`src/rtl/tqvp_cordic_initiator_pkg.sv`:
```
// Shared constants for the TinyQV CORDIC bus initiator: register map, encodings
// and the sequencer state type.
package tqvp_cordic_initiator_pkg;

    localparam logic [5:0] ADDR_CTRL   = 6'd0;
    localparam logic [5:0] ADDR_A      = 6'd1;
    localparam logic [5:0] ADDR_B      = 6'd2;
    localparam logic [5:0] ADDR_SHIFT  = 6'd3;
    localparam logic [5:0] ADDR_OUT1   = 6'd4;
    localparam logic [5:0] ADDR_OUT2   = 6'd5;
    localparam logic [5:0] ADDR_STATUS = 6'd6;

    localparam logic [1:0] MODE_CIRCULAR   = 2'd0;
    localparam logic [1:0] MODE_LINEAR     = 2'd1;
    localparam logic [1:0] MODE_HYPERBOLIC = 2'd2;

    localparam logic [1:0] STATUS_READY = 2'd0;
    localparam logic [1:0] STATUS_BUSY  = 2'd1;
    localparam logic [1:0] STATUS_DONE  = 2'd2;

    localparam logic [1:0] WRITE_8    = 2'b00;
    localparam logic [1:0] WRITE_16   = 2'b01;
    localparam logic [1:0] WRITE_32   = 2'b10;
    localparam logic [1:0] WRITE_IDLE = 2'b11;
    localparam logic [1:0] READ_32    = 2'b10;
    localparam logic [1:0] READ_IDLE  = 2'b11;

    typedef enum logic [3:0] {
        ST_IDLE,
        ST_WR_A,
        ST_WR_B,
        ST_WR_SH,
        ST_WR_CTRL,
        ST_WAIT,
        ST_RD1,
        ST_RD2,
        ST_RESP
    } state_t;

endpackage

```
`src/rtl/tqvp_cordic_initiator.sv`:
```
// Host-side sequencer that runs one CORDIC job over the TinyQV peripheral bus:
// operand writes, start, completion wait (irq or status poll), result readback.
//
// state   | meaning
// IDLE    | job_ready high, waiting for a job
// WR_A    | 16-bit write of operand A
// WR_B    | 16-bit write of operand B
// WR_SH   | 8-bit write of the fixed-point shift
// WR_CTRL | 8-bit control write that starts the peripheral
// WAIT    | polling status each cycle, also watching the interrupt
// RD1     | reading out1, held until data_ready
// RD2     | reading out2, held until data_ready
// RESP    | result presented until res_ready
module tqvp_cordic_initiator
    import tqvp_cordic_initiator_pkg::*;
#(
    parameter int FIXED_WIDTH    = 16,
    parameter int SHIFT_W        = 5,
    parameter int TIMEOUT_CYCLES = 255
) (
    input  logic                   clk,
    input  logic                   rst_n,
    input  logic                   job_valid,
    output logic                   job_ready,
    input  logic [FIXED_WIDTH-1:0] job_a,
    input  logic [FIXED_WIDTH-1:0] job_b,
    input  logic [1:0]             job_mode,
    input  logic                   job_rotating,
    input  logic [SHIFT_W-1:0]     job_shift,
    output logic                   res_valid,
    input  logic                   res_ready,
    output logic [FIXED_WIDTH-1:0] res_out1,
    output logic [FIXED_WIDTH-1:0] res_out2,
    output logic                   res_timeout,
    output logic [5:0]             address,
    output logic [31:0]            data_in,
    output logic [1:0]             data_write_n,
    output logic [1:0]             data_read_n,
    input  logic [31:0]            data_out,
    input  logic                   data_ready,
    input  logic                   user_interrupt
);

    localparam int CNT_W = $clog2(TIMEOUT_CYCLES + 1);

    if (FIXED_WIDTH > 16) begin : g_width_check
        $error("FIXED_WIDTH must not exceed the 16-bit peripheral data path");
    end

    state_t                 state;
    logic [FIXED_WIDTH-1:0] b_q;
    logic [SHIFT_W-1:0]     shift_q;
    logic [1:0]             mode_q;
    logic                   rot_q;
    logic [CNT_W-1:0]       cnt;
    logic [CNT_W-1:0]       cnt_inc;
    logic                   done_seen;
    logic                   unused_data_hi;

    assign cnt_inc        = cnt + 1'b1;
    // Interrupt and a DONE status read are equivalent completion evidence.
    assign done_seen      = user_interrupt || (data_ready && (data_out[1:0] == STATUS_DONE));
    assign unused_data_hi = ^data_out[31:FIXED_WIDTH];

    always_ff @(posedge clk or negedge rst_n) begin
        if (!rst_n) begin
            state        <= ST_IDLE;
            job_ready    <= 1'b1;
            res_valid    <= 1'b0;
            res_timeout  <= 1'b0;
            res_out1     <= '0;
            res_out2     <= '0;
            address      <= '0;
            data_in      <= '0;
            data_write_n <= WRITE_IDLE;
            data_read_n  <= READ_IDLE;
            cnt          <= '0;
            b_q          <= '0;
            shift_q      <= '0;
            mode_q       <= '0;
            rot_q        <= 1'b0;
        end else begin
            case (state)
                ST_IDLE: begin
                    if (job_valid) begin
                        b_q          <= job_b;
                        shift_q      <= job_shift;
                        mode_q       <= job_mode;
                        rot_q        <= job_rotating;
                        job_ready    <= 1'b0;
                        address      <= ADDR_A;
                        data_in      <= 32'(job_a);
                        data_write_n <= WRITE_16;
                        state        <= ST_WR_A;
                    end
                end
                ST_WR_A: begin
                    address <= ADDR_B;
                    data_in <= 32'(b_q);
                    state   <= ST_WR_B;
                end
                ST_WR_B: begin
                    address      <= ADDR_SHIFT;
                    data_in      <= 32'(shift_q);
                    data_write_n <= WRITE_8;
                    state        <= ST_WR_SH;
                end
                ST_WR_SH: begin
                    address <= ADDR_CTRL;
                    data_in <= 32'({rot_q, mode_q, 1'b1});
                    state   <= ST_WR_CTRL;
                end
                ST_WR_CTRL: begin
                    address      <= ADDR_STATUS;
                    data_in      <= '0;
                    data_write_n <= WRITE_IDLE;
                    data_read_n  <= READ_32;
                    cnt          <= '0;
                    state        <= ST_WAIT;
                end
                ST_WAIT: begin
                    cnt <= cnt_inc;
                    if (done_seen) begin
                        address <= ADDR_OUT1;
                        state   <= ST_RD1;
                    end else if (cnt_inc == CNT_W'(TIMEOUT_CYCLES)) begin
                        address     <= '0;
                        data_read_n <= READ_IDLE;
                        res_out1    <= '0;
                        res_out2    <= '0;
                        res_timeout <= 1'b1;
                        res_valid   <= 1'b1;
                        state       <= ST_RESP;
                    end
                end
                ST_RD1: begin
                    if (data_ready) begin
                        res_out1 <= data_out[FIXED_WIDTH-1:0];
                        address  <= ADDR_OUT2;
                        state    <= ST_RD2;
                    end
                end
                ST_RD2: begin
                    if (data_ready) begin
                        res_out2    <= data_out[FIXED_WIDTH-1:0];
                        address     <= '0;
                        data_read_n <= READ_IDLE;
                        res_timeout <= 1'b0;
                        res_valid   <= 1'b1;
                        state       <= ST_RESP;
                    end
                end
                ST_RESP: begin
                    if (res_ready) begin
                        res_valid   <= 1'b0;
                        res_timeout <= 1'b0;
                        job_ready   <= 1'b1;
                        state       <= ST_IDLE;
                    end
                end
                default: begin
                    state        <= ST_IDLE;
                    job_ready    <= 1'b1;
                    res_valid    <= 1'b0;
                    res_timeout  <= 1'b0;
                    address      <= '0;
                    data_in      <= '0;
                    data_write_n <= WRITE_IDLE;
                    data_read_n  <= READ_IDLE;
                end
            endcase
        end
    end

endmodule

```
`config.mk`:
```
export PLATFORM = asap7
export DESIGN_NAME = tqvp_cordic_initiator
export DESIGN_NICKNAME = d
export VERILOG_FILES = /design/src/rtl/tqvp_cordic_initiator_pkg.sv /design/src/rtl/tqvp_cordic_initiator.sv
export SDC_FILE = /design/constraint.sdc
export NUM_CORES = 1
export LEC_CHECK = 0
export BUFFER_PORTS_ARGS = -buffer_cell BUFx2_ASAP7_75t_R
export CAP_MARGIN = 0
export CORE_ASPECT_RATIO = 1.75
export CORE_MARGIN = 0.5
export CORE_UTILIZATION = 45
export CORNER = TC
export DETAILED_ROUTE_END_ITERATION = 8
export GPL_TIMING_DRIVEN = 0
export PLACE_DENSITY = 0.68
export SYNTH_ARGS = -nofsm -noshare
export SYNTH_HDL_FRONTEND = slang
export SYNTH_SLANG_ARGS = --single-unit
```
`constraint.sdc`:
```
# times in ps, capacitances in fF
create_clock -name clk -period 850 [get_ports clk]
set_input_delay 42.5 -clock clk [delete_from_list [all_inputs] [get_ports clk]]
set_output_delay 42.5 -clock clk [all_outputs]
set_load 2 [all_outputs]
```
# Yosys cells after proc, flatten, opt, wreduce, memory -nomap -nowiden
# Cells that the tools add are included.
[totals]
mem_count = 0
ramBits = 0
wordCells = 97
rom_bits = 0
ff_bits = 113
latch_bits = 0
[op_classes]
shifts = 0
bitwise_logic = 6
reduce_logical = 21
muxes = 37
magnitude_cmp = 0
n_addsub = 1
div_mod_pow = 0
mul = 0
eq_ne = 17
[ops]
columns = ["op", "n"]
rows = [
  ["$pmux W32 S5", 1],
  ["$pmux W16 S2", 2],
  ["$mux W16", 3],
  ["$pmux W6 S8", 1],
  ["$pmux W4 S9", 1],
  ["$mux W32", 1],
  ["$mux W6", 5],
  ["$mux W4", 6],
  ["$reduce_or A6 Y1", 3],
  ["$eq A4 B3 Y1 const B", 4],
  ["$pmux W8 S2", 1],
  ["$reduce_and A5 Y1", 3],
  ["$ne A2 B2 Y1 const B", 6],
  ["$reduce_and A4 Y1", 3],
  ["$add A8 B1 Y8 const B", 1],
  ["$eq A4 B2 Y1 const B", 2],
  ["$eq A8 B8 Y1 const B", 1],
  ["$mux W2", 4],
  ["$pmux W1 S4", 2],
  ["$pmux W2 S4", 1],
  ["$mux W1", 7],
  ["$reduce_or A7 Y1", 1],
  ["$not A1 Y1", 6],
  ["$pmux W2 S3", 1],
  ["12 further kinds", 16],
]

# Logic depth before layout (Yosys ltp)
# Gate-level depths: netlist of run 1.
[depth]
depth_word = 5
ltp_mapped = 7
ltp_nobuf = 5

# Worst setup path before layout of run 1
# No wires, ideal clock.
[synth_timing]
kind = "register -> register"
start = "reg state[1]"
end = "reg res_out1[10]"
t_arrival_ps = 292.5
setup_slack_ps = 538.7
required_ps = 831.2
setup_ps = 18.8
synth_period_minus_slack_ps = 311.3
stages_incl_launch_ff = 8
path_cell_list = "DFFASRHQNx1 INVx1 AND4x2 AO32x1 BUFx3 BUFx2 AND4x1 AO21x2"
[synth_via]
elab_chain_cells = 3
[synth_rtl]
columns = ["element", "line_no", "source"]
rows = [
  ["start, declared", "tqvp_cordic_initiator.sv:50", "state_t state;"],
  ["start signal, assigned", "tqvp_cordic_initiator.sv:67", "state <= ST_IDLE;"],
  ["start signal, assigned", "tqvp_cordic_initiator.sv:94", "state <= ST_WR_A;"],
  ["start signal, assigned", "tqvp_cordic_initiator.sv:100", "state <= ST_WR_B;"],
  ["$eq A4 B3 Y1", "tqvp_cordic_initiator.sv:83", "case (state)"],
  ["$ne A2 B2 Y1 (no source line) / $reduce_bool A2 Y1 (equally long branches)", "n/a", ""],
  ["$reduce_and A4 Y1 (no source line)", "n/a", ""],
  ["end signal, assigned", "tqvp_cordic_initiator.sv:138", "res_out1 <= data_out[FIXED_WIDTH-1:0];"],
  ["end, declared", "tqvp_cordic_initiator.sv:32", "output logic [FIXED_WIDTH-1:0] res_out1,"],
]
# Parallel ways exist; a longest one is shown, timed or not.
# A chain may end at the register's enable or synchronous reset.

# Worst setup path in the final report of run 1
[layout_timing]
start = "reg state[1]"
end = "reg res_out1[5]"
# The elaborated chain is that of the path after synthesis.

==> metrics.txt, run 1 <==
# TYPE chip_impl_metric gauge
chip_impl_metric{name="critPathBufInv",unit=""} 3
chip_impl_info{name="tritoncts",value="done"} 1
chip_impl_metric{name="finalInstanceArea",unit="um^2"} 91.6
chip_impl_info{name="synth_area_leaders",value="DFFASRHQNx1_ASAP7_75t_R 51%, INVx1_ASAP7_75t_R 4.1%, AO21x1_ASAP7_75t_R 3.9%"} 1
chip_impl_info{name="synth.cells.most_frequent",value="93 x DFFASRHQNx1_ASAP7_75t_R, 65 x INVx1_ASAP7_75t_R, 33 x BUFx2_ASAP7_75t_R"} 1
chip_impl_metric{name="postCtsSetupRepairBufs",unit=""} 0
chip_impl_metric{name="area.growth.synth_to_final",unit="%"} 33.1
chip_impl_metric{name="slew-limit-headroom",unit="%"} 66.1
chip_impl_metric{name="leakage_power",unit="nW"} 63.3
chip_impl_metric{name="fin_tns_setup",unit="ps"} 0
chip_impl_metric{name="synth.ff_latch_count",unit=""} 93
chip_impl_metric{name="routed_via_density",unit=""} 6.04
chip_impl_metric{name="grt_pass1_wl",unit="um"} 2410
chip_impl_info{name="category_of_the_critical_setup_timing_path",value="reg -> reg"} 1
chip_impl_metric{name="netlist_instances",unit=""} 462
chip_impl_metric{name="grt_max_degree",unit=""} 39
chip_impl_metric{name="core.rowCount",unit=""} 60
chip_impl_info{name="synthMostInstantiatedCell",value="DFFASRHQNx1_ASAP7_75t_R"} 1
chip_impl_metric{name="drive_above_1_share",unit="%"} 40.5
chip_impl_metric{name="number_of_global_route_vias_before_repair",unit=""} 5250
chip_impl_info{name="cts_root_buf",value="BUFx4_ASAP7_75t_R"} 1
chip_impl_metric{name="fill_cell_instance_count_of_the_final_layout",unit=""} 847
chip_impl_metric{name="required",unit="ps"} 899
chip_impl_metric{name="finalNetCount",unit=""} 826
chip_impl_metric{name="report.final.slew_viol_count",unit=""} 0
chip_impl_metric{name="cts_made_buffers",unit=""} 9
chip_impl_metric{name="floorplan.initialDensity",unit="%"} 45.7
chip_impl_metric{name="floorplan.die.height",unit="um"} 17.4
chip_impl_metric{name="timing.hold.worst_path_depth",unit=""} 3
chip_impl_info{name="setup.worst_path.end_class",value="flop"} 1
chip_impl_info{name="critPathSlowestCell",value="DFFASRHQNx1_ASAP7_75t_R"} 1
chip_impl_metric{name="drt_first_iter_violations",unit=""} 49
chip_impl_metric{name="fmax",unit="GHz"} 2.87
chip_impl_metric{name="wl_per_cell",unit="um"} 1.70
chip_impl_metric{name="placed_cell_count",unit=""} 813
chip_impl_metric{name="worst-slew-pin-transition",unit="ps"} 109
chip_impl_metric{name="vdd_ir_drop_max",unit="mV"} 1.88
chip_impl_metric{name="netlist-cell-type-count",unit=""} 40
chip_impl_metric{name="synth-async-reset-ratio",unit="%"} 100
chip_impl_metric{name="core-area",unit="um^2"} 150
chip_impl_metric{name="avg_cell_area_syn",unit="um^2"} 0.149
chip_impl_metric{name="timing.critical_path.slowest_cell_delay",unit="ps"} 86
chip_impl_metric{name="reg2reg_depth",unit=""} 7
chip_impl_info{name="grt_setup_unrepaired",value="no"} 1
chip_impl_info{name="yosysTopAreaCell",value="DFFASRHQNx1_ASAP7_75t_R"} 1
chip_impl_metric{name="ctsLongestPathBuffers",unit=""} 2
chip_impl_metric{name="clock_skew",unit="ps"} 5.26
chip_impl_metric{name="final_critical_path_share_of_the_clock_period",unit="%"} 41.0
chip_impl_metric{name="hold_violations",unit=""} 0
chip_impl_metric{name="power",unit="mW"} 0.669
chip_impl_metric{name="cell_area_placed",unit="um^2"} 86.5
chip_impl_metric{name="power.density",unit="nW/um^2"} 7300
chip_impl_info{name="worstSetupStartpointType",value="flop"} 1
chip_impl_metric{name="cts.hold.buffers_added",unit=""} 44
chip_impl_metric{name="worst-path-max-fanout",unit=""} 10
chip_impl_metric{name="post-synth-top-area-fraction",unit="%"} 51.2
chip_impl_metric{name="track_usage",unit="%"} 10.3
chip_impl_metric{name="numClockSinks",unit=""} 93
chip_impl_metric{name="antenna_violating_nets_post_route",unit=""} 0
chip_impl_metric{name="clock_transition_at_the_registers_of_the_reported_paths",unit="ps"} 34
chip_impl_metric{name="gp_congestion",unit=""} 0.550
chip_impl_metric{name="cts.htree.levels",unit=""} 3
chip_impl_metric{name="globalRouteOverflowTotal",unit=""} 0
chip_impl_metric{name="crit_cells",unit=""} 7
chip_impl_metric{name="chipWidth",unit="um"} 10.3
chip_impl_metric{name="post_cts_resized",unit=""} 0
chip_impl_metric{name="finalWorstPathRequiredPeriod",unit="ps"} 348
chip_impl_info{name="crit_path_cell_trace",value="INVx1, AND4x2, AO32x1, BUFx3, BUFx2, AND4x1, AO21x2"} 1
chip_impl_metric{name="setup_viol",unit=""} 0
chip_impl_metric{name="pre_cts_slack",unit="ps"} 510
chip_impl_metric{name="synth_area",unit="um^2"} 68.8
chip_impl_info{name="kind_of_path_behind_the_tightest_hold_check",value="in -> reg"} 1
chip_impl_metric{name="ios",unit=""} 155
chip_impl_metric{name="fin_ws",unit="ps"} 502
chip_impl_metric{name="num_vias",unit=""} 5273
chip_impl_metric{name="synth-warning-count",unit=""} 1
chip_impl_info{name="synth_ff_type",value="DFFASRHQNx1_ASAP7_75t_R"} 1
chip_impl_metric{name="num_antenna_cells",unit=""} 0
chip_impl_metric{name="timing.max_cap.violations",unit=""} 0
chip_impl_metric{name="synth.yosys.seq_area_share",unit="%"} 51.2
chip_impl_metric{name="layout.core_utilization",unit="%"} 60.9
chip_impl_info{name="outcome",value="finished clean"} 1
chip_impl_metric{name="arrival_time_at_the_worst_endpoint",unit="ps"} 398
chip_impl_metric{name="place.detailed.hpwl",unit="um"} 1170
chip_impl_metric{name="worst_hold_slack",unit="ps"} 5.55
chip_impl_metric{name="final_cell_count_no_fill",unit=""} 873
chip_impl_metric{name="dr.pass1.iters",unit=""} 4
chip_impl_metric{name="die_area",unit="um^2"} 180
chip_impl_metric{name="totalWireLength",unit="um"} 1480
chip_impl_metric{name="route.detailed.drc",unit=""} 0
chip_impl_metric{name="worst_skew_pair.late_latency",unit="ps"} 67
chip_impl_info{name="path_delay_family",value="buffers and inverters"} 1
chip_impl_metric{name="buffer_ports.inserted",unit=""} 118
-- cells by family after synthesis --
| logic type | count (synthesis) | share of synthesized area (%) |
|---|---|---|
| buffers and inverters | 112 | 9.71 |
| and+or+nand+nor | 117 | 16.3 |
| other | 2 | 0.127 |
| DFF | 93 | 51.2 |
| AOI/OAI and AO/OA | 137 | 22.4 |
| xor gates and xnor gates | 1 | 0.233 |
-- path summary, 6_finish.rpt --
path | start | endpoint | slack [ps]
worst max-delay path | state[1] | res_out1[5] | 502
max in group asynchronous | rst_n | data_write_n[0] | 750
worst max register to register | state[1] | res_out1[5] | 502
min in group asynchronous | rst_n | res_out1[6] | 14
worst min register to register | address[0] | address[0] | 56
worst min-delay path | data_out[11] | res_out2[11] | 6
-- per-layer routing --
metal | GRT usage [%] | routed length (um)
M7 | 0 | 0
M6 | 0 | 0
M5 | 3.11 | 49
M4 | 2.27 | 123
M3 | 24.1 | 838
M2 | 20.5 | 469
-- worst register-to-register path, delay by kind of cell (launching register included) --
family	cells	stage delay, ps
buffers and inverters	3	106
and+or+nand+nor	2	91
DFF	1	86
AOI/OAI and AO/OA	2	50
-- cells in the final DEF, fill, tap and decap left out, types with 2 or more instances in the layout --
cell | synthesis | layout
AND2x2_ASAP7_75t_R | 7 | 7
AO32x1_ASAP7_75t_R | 5 | 5
OR3x1_ASAP7_75t_R | 11 | 11
INVx1_ASAP7_75t_R | 65 | 65
OR2x2_ASAP7_75t_R | 3 | 3
OR4x1_ASAP7_75t_R | 4 | 4
AND4x1_ASAP7_75t_R | 20 | 20
DFFASRHQNx1_ASAP7_75t_R | 93 | 93
NAND2x1_ASAP7_75t_R | 27 | 27
OAI21x1_ASAP7_75t_R | 9 | 9
AND4x2_ASAP7_75t_R | 2 | 2
AO21x1_ASAP7_75t_R | 31 | 31
NAND2x2_ASAP7_75t_R | 2 | 2
BUFx4f_ASAP7_75t_R | 2 | 2
OAI22x1_ASAP7_75t_R | 3 | 3
AO22x2_ASAP7_75t_R | 9 | 9
AO21x2_ASAP7_75t_R | 17 | 17
BUFx6f_ASAP7_75t_R | 3 | 3
TIELOx1_ASAP7_75t_R | 1 | 19
TIEHIx1_ASAP7_75t_R | 1 | 94
INVx2_ASAP7_75t_R | 2 | 2
INVx6_ASAP7_75t_R | 1 | 4
NOR2x1_ASAP7_75t_R | 25 | 25
AO22x1_ASAP7_75t_R | 7 | 7
OA211x2_ASAP7_75t_R | 15 | 15
BUFx3_ASAP7_75t_R | 6 | 7
OA21x2_ASAP7_75t_R | 15 | 15
BUFx4_ASAP7_75t_R | 0 | 9
AOI21x1_ASAP7_75t_R | 19 | 19
INVx3_ASAP7_75t_R | 0 | 2
BUFx2_ASAP7_75t_R | 33 | 194
AND3x1_ASAP7_75t_R | 11 | 11
NAND3x1_ASAP7_75t_R | 2 | 2
OA222x2_ASAP7_75t_R | 3 | 3
-- sequential cells by signal, indices dropped and copies added (netlist names), 3 cells and up --
signal / flops
address: 3
cnt: 8
b_q: 16
state: 4
res_out2: 16
data_in: 16
res_out1: 16
shift_q: 5
-- final cells by class --
class | instances | area, um^2 | area share (%)
Timing Repair Buffer | 164 | 12.6 | 13.7
Multi-Input combinational cell | 255 | 26.8 | 29.2
Clock buffer | 9 | 0.919 | 1.00
Inverter | 68 | 3.08 | 3.36
Tie cell | 113 | 4.94 | 5.40
Sequential cell | 93 | 35.3 | 38.5
Buffer | 44 | 3.60 | 3.93
Clock inverter | 7 | 0.933 | 1.02
Tap cell | 120 | 3.50 | 3.82
-- report_power, final --
group          leakage [nW]  switching [mW]  total (mW)  internal [mW]
Combinational          46.4           0.191       0.363          0.172
Clock                  1.97          0.0489      0.0732         0.0244
Sequential             14.9          0.0364       0.232          0.196
No activity file was read; power rests on OpenSTA's default activity.
==> run 2, diff against run 1 <==
PLACE_DENSITY = 0.71   (was 0.68)
clock period = 320 ps   (was 850 ps; I/O delays follow)
==> run 2 against run 1 <==
Combinational power grew to 2.8 times the previous value. Register-to-register slack worse by 500 ps. Clock skew down 0.50 ps. Die area stayed put. Hold slack worse by 4.3 ps. Core utilization up 5.2 points. Critical path depth is 1 lower. Critical path type unchanged. Clock power increased to 2.6 times the previous value.
==> metrics.txt, run 2 (synthesis gave the netlist of run 1 again) <==
# TYPE chip_impl_metric gauge
chip_impl_metric{name="fill_cell_instance_count_of_the_final_layout",unit=""} 783
chip_impl_metric{name="final_cell_count_no_fill",unit=""} 975
chip_impl_metric{name="required",unit="ps"} 371
chip_impl_info{name="layout.cells.most_common",value="BUFx2_ASAP7_75t_R"} 1
chip_impl_metric{name="setup_viol",unit=""} 0
chip_impl_metric{name="finalNetCount",unit=""} 928
chip_impl_metric{name="core-area",unit="um^2"} 150
chip_impl_metric{name="totalWireLength",unit="um"} 1590
chip_impl_metric{name="grt_max_degree",unit=""} 46
chip_impl_metric{name="area.growth.synth_to_final",unit="%"} 44.6
chip_impl_metric{name="drt_first_iter_violations",unit=""} 68
chip_impl_metric{name="track_usage",unit="%"} 11.0
chip_impl_metric{name="place.detailed.hpwl",unit="um"} 1180
chip_impl_info{name="category_of_the_critical_setup_timing_path",value="reg -> reg"} 1
chip_impl_metric{name="floorplan.die.height",unit="um"} 17.4
chip_impl_metric{name="arrival_time_at_the_worst_endpoint",unit="ps"} 365
chip_impl_metric{name="buffer_ports.inserted",unit=""} 118
chip_impl_metric{name="final_critical_path_share_of_the_clock_period",unit="%"} 98.0
chip_impl_metric{name="fin_ws",unit="ps"} 6.32
chip_impl_metric{name="numClockSinks",unit=""} 93
chip_impl_metric{name="chipWidth",unit="um"} 10.3
chip_impl_metric{name="globalRouteOverflowTotal",unit=""} 0
chip_impl_metric{name="ios",unit=""} 155
chip_impl_metric{name="dr.pass1.iters",unit=""} 3
chip_impl_metric{name="cell_area_placed",unit="um^2"} 86.5
chip_impl_metric{name="antenna_violating_nets_post_route",unit=""} 0
chip_impl_info{name="kind_of_path_behind_the_tightest_hold_check",value="in -> reg"} 1
chip_impl_info{name="crit_path_cell_trace",value="OR4x1, OR5x1, NAND2x2, BUFx6f, AND4x1, AO21x2"} 1
chip_impl_metric{name="m2Wirelength",unit="um"} 484
chip_impl_metric{name="clock_skew",unit="ps"} 4.77
chip_impl_metric{name="slew-limit-headroom",unit="%"} 76.3
chip_impl_metric{name="placed_cell_count",unit=""} 813
chip_impl_info{name="setup.worst_path.end_class",value="flop"} 1
chip_impl_metric{name="worst_skew_pair.late_latency",unit="ps"} 67
chip_impl_metric{name="finalWorstPathRequiredPeriod",unit="ps"} 314
chip_impl_metric{name="pre_cts_slack",unit="ps"} -20.1
chip_impl_metric{name="core.rowCount",unit=""} 60
chip_impl_info{name="outcome",value="finished clean"} 1
chip_impl_metric{name="drive_above_1_share",unit="%"} 48.0
chip_impl_metric{name="worst-path-max-fanout",unit=""} 10
chip_impl_metric{name="finalInstanceArea",unit="um^2"} 99.5
chip_impl_metric{name="vdd_ir_drop_max",unit="mV"} 5.44
chip_impl_metric{name="num_antenna_cells",unit=""} 0
chip_impl_info{name="commonest_cells_after_routing_fill_and_taps_aside",value="285 x BUFx2_ASAP7_75t_R, 94 x TIEHIx1_ASAP7_75t_R, 93 x DFFASRHQNx1_ASAP7_75t_R"} 1
chip_impl_metric{name="timing.critical_path.slowest_cell_delay",unit="ps"} 67
chip_impl_metric{name="wl_per_cell",unit="um"} 1.63
chip_impl_metric{name="fmax",unit="GHz"} 3.19
chip_impl_metric{name="m3RoutedLength",unit="um"} 924
chip_impl_metric{name="ctsLongestPathBuffers",unit=""} 2
chip_impl_info{name="worstSetupStartpointType",value="flop"} 1
chip_impl_info{name="cts_root_buf",value="BUFx4_ASAP7_75t_R"} 1
chip_impl_metric{name="wl_m4",unit="um"} 114
chip_impl_metric{name="timing.max_cap.violations",unit=""} 0
chip_impl_metric{name="gp_congestion",unit=""} 0.549
chip_impl_info{name="critPathSlowestCell",value="DFFASRHQNx1_ASAP7_75t_R"} 1
chip_impl_metric{name="number_of_global_route_vias_before_repair",unit=""} 5710
chip_impl_metric{name="die_area",unit="um^2"} 180
chip_impl_metric{name="power",unit="mW"} 1.83
chip_impl_metric{name="fin_tns_setup",unit="ps"} 0
chip_impl_metric{name="worst-slew-pin-transition",unit="ps"} 76.0
chip_impl_metric{name="clock_transition_at_the_registers_of_the_reported_paths",unit="ps"} 30
chip_impl_metric{name="cts.htree.levels",unit=""} 3
chip_impl_metric{name="power.density",unit="nW/um^2"} 18400
chip_impl_metric{name="route.detailed.drc",unit=""} 0
chip_impl_info{name="tritoncts",value="done"} 1
chip_impl_metric{name="grt_pass1_wl",unit="um"} 2570
chip_impl_metric{name="ff2ff_setup_slack",unit="ps"} 6
chip_impl_metric{name="floorplan.initialDensity",unit="%"} 45.7
chip_impl_metric{name="num_vias",unit=""} 5693
chip_impl_metric{name="report.final.slew_viol_count",unit=""} 0
chip_impl_metric{name="hold_violations",unit=""} 0
chip_impl_metric{name="cts_made_buffers",unit=""} 9
chip_impl_metric{name="leakage_power",unit="nW"} 71.4
chip_impl_metric{name="routed_via_density",unit=""} 5.84
-- run 2: final timing paths --
kind                            cells past startpoint   startpoint              end
worst min register to register                      1   address[0]       address[0]
min in group asynchronous                           5        rst_n     res_out1[11]
worst max-delay path                                6       cnt[4]     res_out1[11]
worst max register to register                      6       cnt[4]     res_out1[11]
worst min-delay path                                4  data_out[3]      res_out2[3]
max in group asynchronous                           6        rst_n  data_write_n[0]
-- run 2: worst max-delay path: cells and delay by family (launching register included) --
| family | cells | cell delay (ps) |
|---|---|---|
| and+or+nand+nor | 4 | 181 |
| DFF | 1 | 67 |
| buffers and inverters | 1 | 29 |
| AOI/OAI and AO/OA | 1 | 18 |
-- run 2: power breakdown --
part | total [mW] | internal (mW) | switching, mW
Sequential | 0.612 | 0.520 | 0.0918
Clock | 0.193 | 0.0646 | 0.129
Combinational | 1.03 | 0.496 | 0.531
Total | 1.83 | 1.08 | 0.752
-- run 2: metrics by stage --
step / util [%] / hold WS (ps)
finish: 66.1 / 1.28
global route: 66.1 / 0.000451
CTS: 65.8 / 0.0402
detailed placement: 57.5 / 19.4
global placement: 57.0 / 40.6
floorplan: - / -10.7
-- run 2: repair_timing --
| action | 4_1_cts | 5_1_grt |
|---|---|---|
| setup endpoints to repair | 23 | 22 |
| hold buffers | 137 | 1 |
| endpoints found under the hold margin | 166 | 1 |
| pin swaps | 0 | 1 |
| setup buffers | 5 | 3 |
| gates resized for setup | 0 | 6 |
| cloned | 0 | 0 |
-- run 2: per-layer routing --
metal,part of all wire (%),up-vias,GRT usage [%]
M7,0,-,0
M2,31,3055,20.0
M5,3.8,0,3.60
M3,58,343,27.0
M6,0,0,0
M4,7.2,83,2.38
M1,-,2212,-
-- run 2: cell type report --
class / count / area (um^2) / share of cell area, %
tie cells: 113 / 4.94 / 4.97
repair buffers: 266 / 20.1 / 20.2
clock buffers: 9 / 0.919 / 0.923
well taps: 120 / 3.50 / 3.52
clock inverters: 7 / 1.12 / 1.13
multi-input cells: 255 / 26.9 / 27.0
plain buffers: 44 / 3.65 / 3.66
inverters: 68 / 3.09 / 3.11
flip-flops and latches: 93 / 35.3 / 35.4
==> run 3, diff against run 2 <==
RECOVER_POWER = 100   (was default)
==> run 3 against run 2 <==
Hold slack got worse by 0.26 ps. Cell area is 0.69% lower. Clock skew hardly changed. Routed wire length rose by 0.32%. Final cell count unchanged. Clock power barely moved. Sequential share of layout area is 0.25 points higher. Critical path depth unchanged. Combinational power about the same. Critical path type unchanged. Largest cell class unchanged.
==> metrics.txt, run 3 (synthesis gave the netlist of run 1 again) <==
# TYPE chip_impl_metric gauge
chip_impl_metric{name="required",unit="ps"} 371
chip_impl_metric{name="fill_cell_instance_count_of_the_final_layout",unit=""} 792
chip_impl_metric{name="num_antenna_cells",unit=""} 0
chip_impl_metric{name="place.detailed.hpwl",unit="um"} 1180
chip_impl_metric{name="finalInstanceArea",unit="um^2"} 98.8
chip_impl_metric{name="core.rowCount",unit=""} 60
chip_impl_metric{name="floorplan.die.height",unit="um"} 17.4
chip_impl_metric{name="routed_via_density",unit=""} 5.89
chip_impl_info{name="commonest_cells_after_routing_fill_and_taps_aside",value="291 x BUFx2_ASAP7_75t_R, 94 x TIEHIx1_ASAP7_75t_R, 93 x DFFASRHQNx1_ASAP7_75t_R"} 1
chip_impl_metric{name="setup_viol",unit=""} 0
chip_impl_metric{name="hold_violations",unit=""} 0
chip_impl_metric{name="vdd_ir_drop_max",unit="mV"} 5.34
chip_impl_metric{name="buffer_ports.inserted",unit=""} 118
chip_impl_metric{name="ios",unit=""} 155
chip_impl_metric{name="wl_per_cell",unit="um"} 1.63
chip_impl_metric{name="slew-limit-headroom",unit="%"} 35.8
chip_impl_metric{name="m3RoutedLength",unit="um"} 932
chip_impl_metric{name="ff2ff_setup_slack",unit="ps"} 7
chip_impl_metric{name="number_of_global_route_vias_before_repair",unit=""} 5710
chip_impl_metric{name="chipWidth",unit="um"} 10.3
chip_impl_metric{name="drive_above_1_share",unit="%"} 47.8
chip_impl_metric{name="totalWireLength",unit="um"} 1590
chip_impl_metric{name="reg2reg_depth",unit=""} 6
chip_impl_metric{name="grt_max_degree",unit=""} 46
chip_impl_info{name="crit-reg2reg-launch",value="cnt[4]"} 1
chip_impl_info{name="layout.cells.most_common",value="BUFx2_ASAP7_75t_R"} 1
chip_impl_metric{name="dr.pass1.iters",unit=""} 4
chip_impl_metric{name="track_usage",unit="%"} 11.0
chip_impl_metric{name="leakage_power",unit="nW"} 70.1
chip_impl_metric{name="worst-path-max-fanout",unit=""} 10
chip_impl_metric{name="floorplan.initialDensity",unit="%"} 45.7
chip_impl_metric{name="worst_skew_pair.late_latency",unit="ps"} 67
chip_impl_info{name="kind_of_path_behind_the_tightest_hold_check",value="in -> reg"} 1
chip_impl_metric{name="finalWorstPathRequiredPeriod",unit="ps"} 313
chip_impl_metric{name="num_vias",unit=""} 5738
chip_impl_metric{name="cts_made_buffers",unit=""} 9
chip_impl_metric{name="pre_cts_slack",unit="ps"} -20.1
chip_impl_metric{name="finalNetCount",unit=""} 928
chip_impl_metric{name="report.final.slew_viol_count",unit=""} 0
chip_impl_info{name="worstSetupStartpoint",value="cnt[4]"} 1
chip_impl_info{name="cts_root_buf",value="BUFx4_ASAP7_75t_R"} 1
chip_impl_metric{name="timing.hold.worst_path_depth",unit=""} 4
chip_impl_info{name="worstSetupStartpointType",value="flop"} 1
chip_impl_metric{name="cell_area_placed",unit="um^2"} 86.5
chip_impl_metric{name="clock_transition_at_the_registers_of_the_reported_paths",unit="ps"} 30
chip_impl_info{name="category_of_the_critical_setup_timing_path",value="reg -> reg"} 1
chip_impl_metric{name="ctsLongestPathBuffers",unit=""} 2
chip_impl_metric{name="wl_m4",unit="um"} 110
chip_impl_info{name="outcome",value="finished clean"} 1
chip_impl_info{name="setup.worst_path.end_class",value="flop"} 1
chip_impl_metric{name="die_area",unit="um^2"} 180
chip_impl_info{name="min-delay-start",value="data_out[3]"} 1
chip_impl_metric{name="core-area",unit="um^2"} 150
chip_impl_metric{name="route.detailed.drc",unit=""} 0
chip_impl_metric{name="gp_congestion",unit=""} 0.549
chip_impl_metric{name="final_critical_path_share_of_the_clock_period",unit="%"} 97.9
chip_impl_metric{name="power.density",unit="nW/um^2"} 18500
chip_impl_metric{name="worst-slew-pin-transition",unit="ps"} 205
chip_impl_info{name="worst_r2r_endpoint",value="res_out1[12]"} 1
chip_impl_metric{name="antenna_violating_nets_post_route",unit=""} 0
chip_impl_metric{name="clock_skew",unit="ps"} 4.73
chip_impl_metric{name="m2Wirelength",unit="um"} 487
chip_impl_metric{name="grt_pass1_wl",unit="um"} 2570
chip_impl_metric{name="numClockSinks",unit=""} 93
chip_impl_metric{name="fmax",unit="GHz"} 3.19
chip_impl_metric{name="area.growth.synth_to_final",unit="%"} 43.6
chip_impl_metric{name="globalRouteOverflowTotal",unit=""} 0
chip_impl_metric{name="fin_ws",unit="ps"} 6.75
chip_impl_metric{name="cts.htree.levels",unit=""} 3
chip_impl_metric{name="timing.max_cap.violations",unit=""} 0
chip_impl_info{name="tritoncts",value="done"} 1
chip_impl_metric{name="drt_first_iter_violations",unit=""} 91
chip_impl_metric{name="arrival_time_at_the_worst_endpoint",unit="ps"} 365
chip_impl_info{name="worst_hold_path.endpoint",value="res_out2[3]"} 1
run 3: cell count changes in the layout (fill, tap and decap cells not counted):
cell / before / now
AND4x1_ASAP7_75t_R: 20 / 21
AND4x2_ASAP7_75t_R: 2 / 1
BUFx16f_ASAP7_75t_R: 1 / 0
BUFx2_ASAP7_75t_R: 285 / 291
BUFx24_ASAP7_75t_R: 1 / 0
BUFx3_ASAP7_75t_R: 18 / 14
run 3: area by class of cell:
cell class | count | area [um^2] | area share [%]
Inverter | 68 | 3.09 | 3.13
Sequential cell | 93 | 35.3 | 35.7
Tie cell | 113 | 4.94 | 5.00
Tap cell | 120 | 3.50 | 3.54
Clock buffer | 9 | 0.919 | 0.930
Timing Repair Buffer | 266 | 19.5 | 19.7
Buffer | 44 | 3.63 | 3.68
Multi-Input combinational cell | 255 | 26.8 | 27.2
Clock inverter | 7 | 1.12 | 1.14
run 3: layer usage:
metal,share of wire [%],track usage (%)
M7,0,0
M6,0,0
M5,3.8,3.60
M4,6.9,2.38
M3,59,27.0
M2,31,20.0
run 3: through the flow:
step                TNS, ps  hold WS (ps)  instances  total power, mW  utilization, %
floorplan                 0         -10.7        573             1.37               -
global placement       -149          40.6        811             1.56            57.0
detailed placement     -195          19.4        813             1.58            57.5
CTS                       0        0.0402        971             1.82            65.8
global route         -0.375      0.000451        975             1.89            65.6
finish                    0          1.02        975             1.83            65.6
run 3: how the worst max path moves through the flow:
stage	end	slack [ps]	cells past startpoint
3_5_place_dp	res_out1[12]	-20	7
3_3_place_gp	res_out1[12]	-15	7
4_1_cts	data_in[13]	3	8
5_1_grt	res_out1[10]	-0.4	6
2_1_floorplan	res_out1[10]	9	7
6_report	res_out1[12]	7	6
run 3: worst max-delay path, stage by stage, from the launching register on:
cell and delay, ps:
DFFASRHQNx1_ASAP7_75t_R 67, OR4x1_ASAP7_75t_R 49, OR5x1_ASAP7_75t_R 64, NAND2x2_ASAP7_75t_R 34, BUFx6f_ASAP7_75t_R 29, AND4x1_ASAP7_75t_R 32
AO21x2_ASAP7_75t_R 18
run 3: power breakdown:
part / switching [mW] / internal (mW)
combinational: 0.530 / 0.491
sequential: 0.0918 / 0.520
clock: 0.129 / 0.0646
total: 0.750 / 1.08
run 3: timing repair:
item | in CTS | in global routing
hold buffers | 137 | 1
setup endpoints to repair | 23 | 22
gates resized for setup | 0 | 6
pin swaps | 0 | 1
hold endpoints to repair | 166 | 1
setup buffers | 5 | 3
gates cloned | 0 | 0
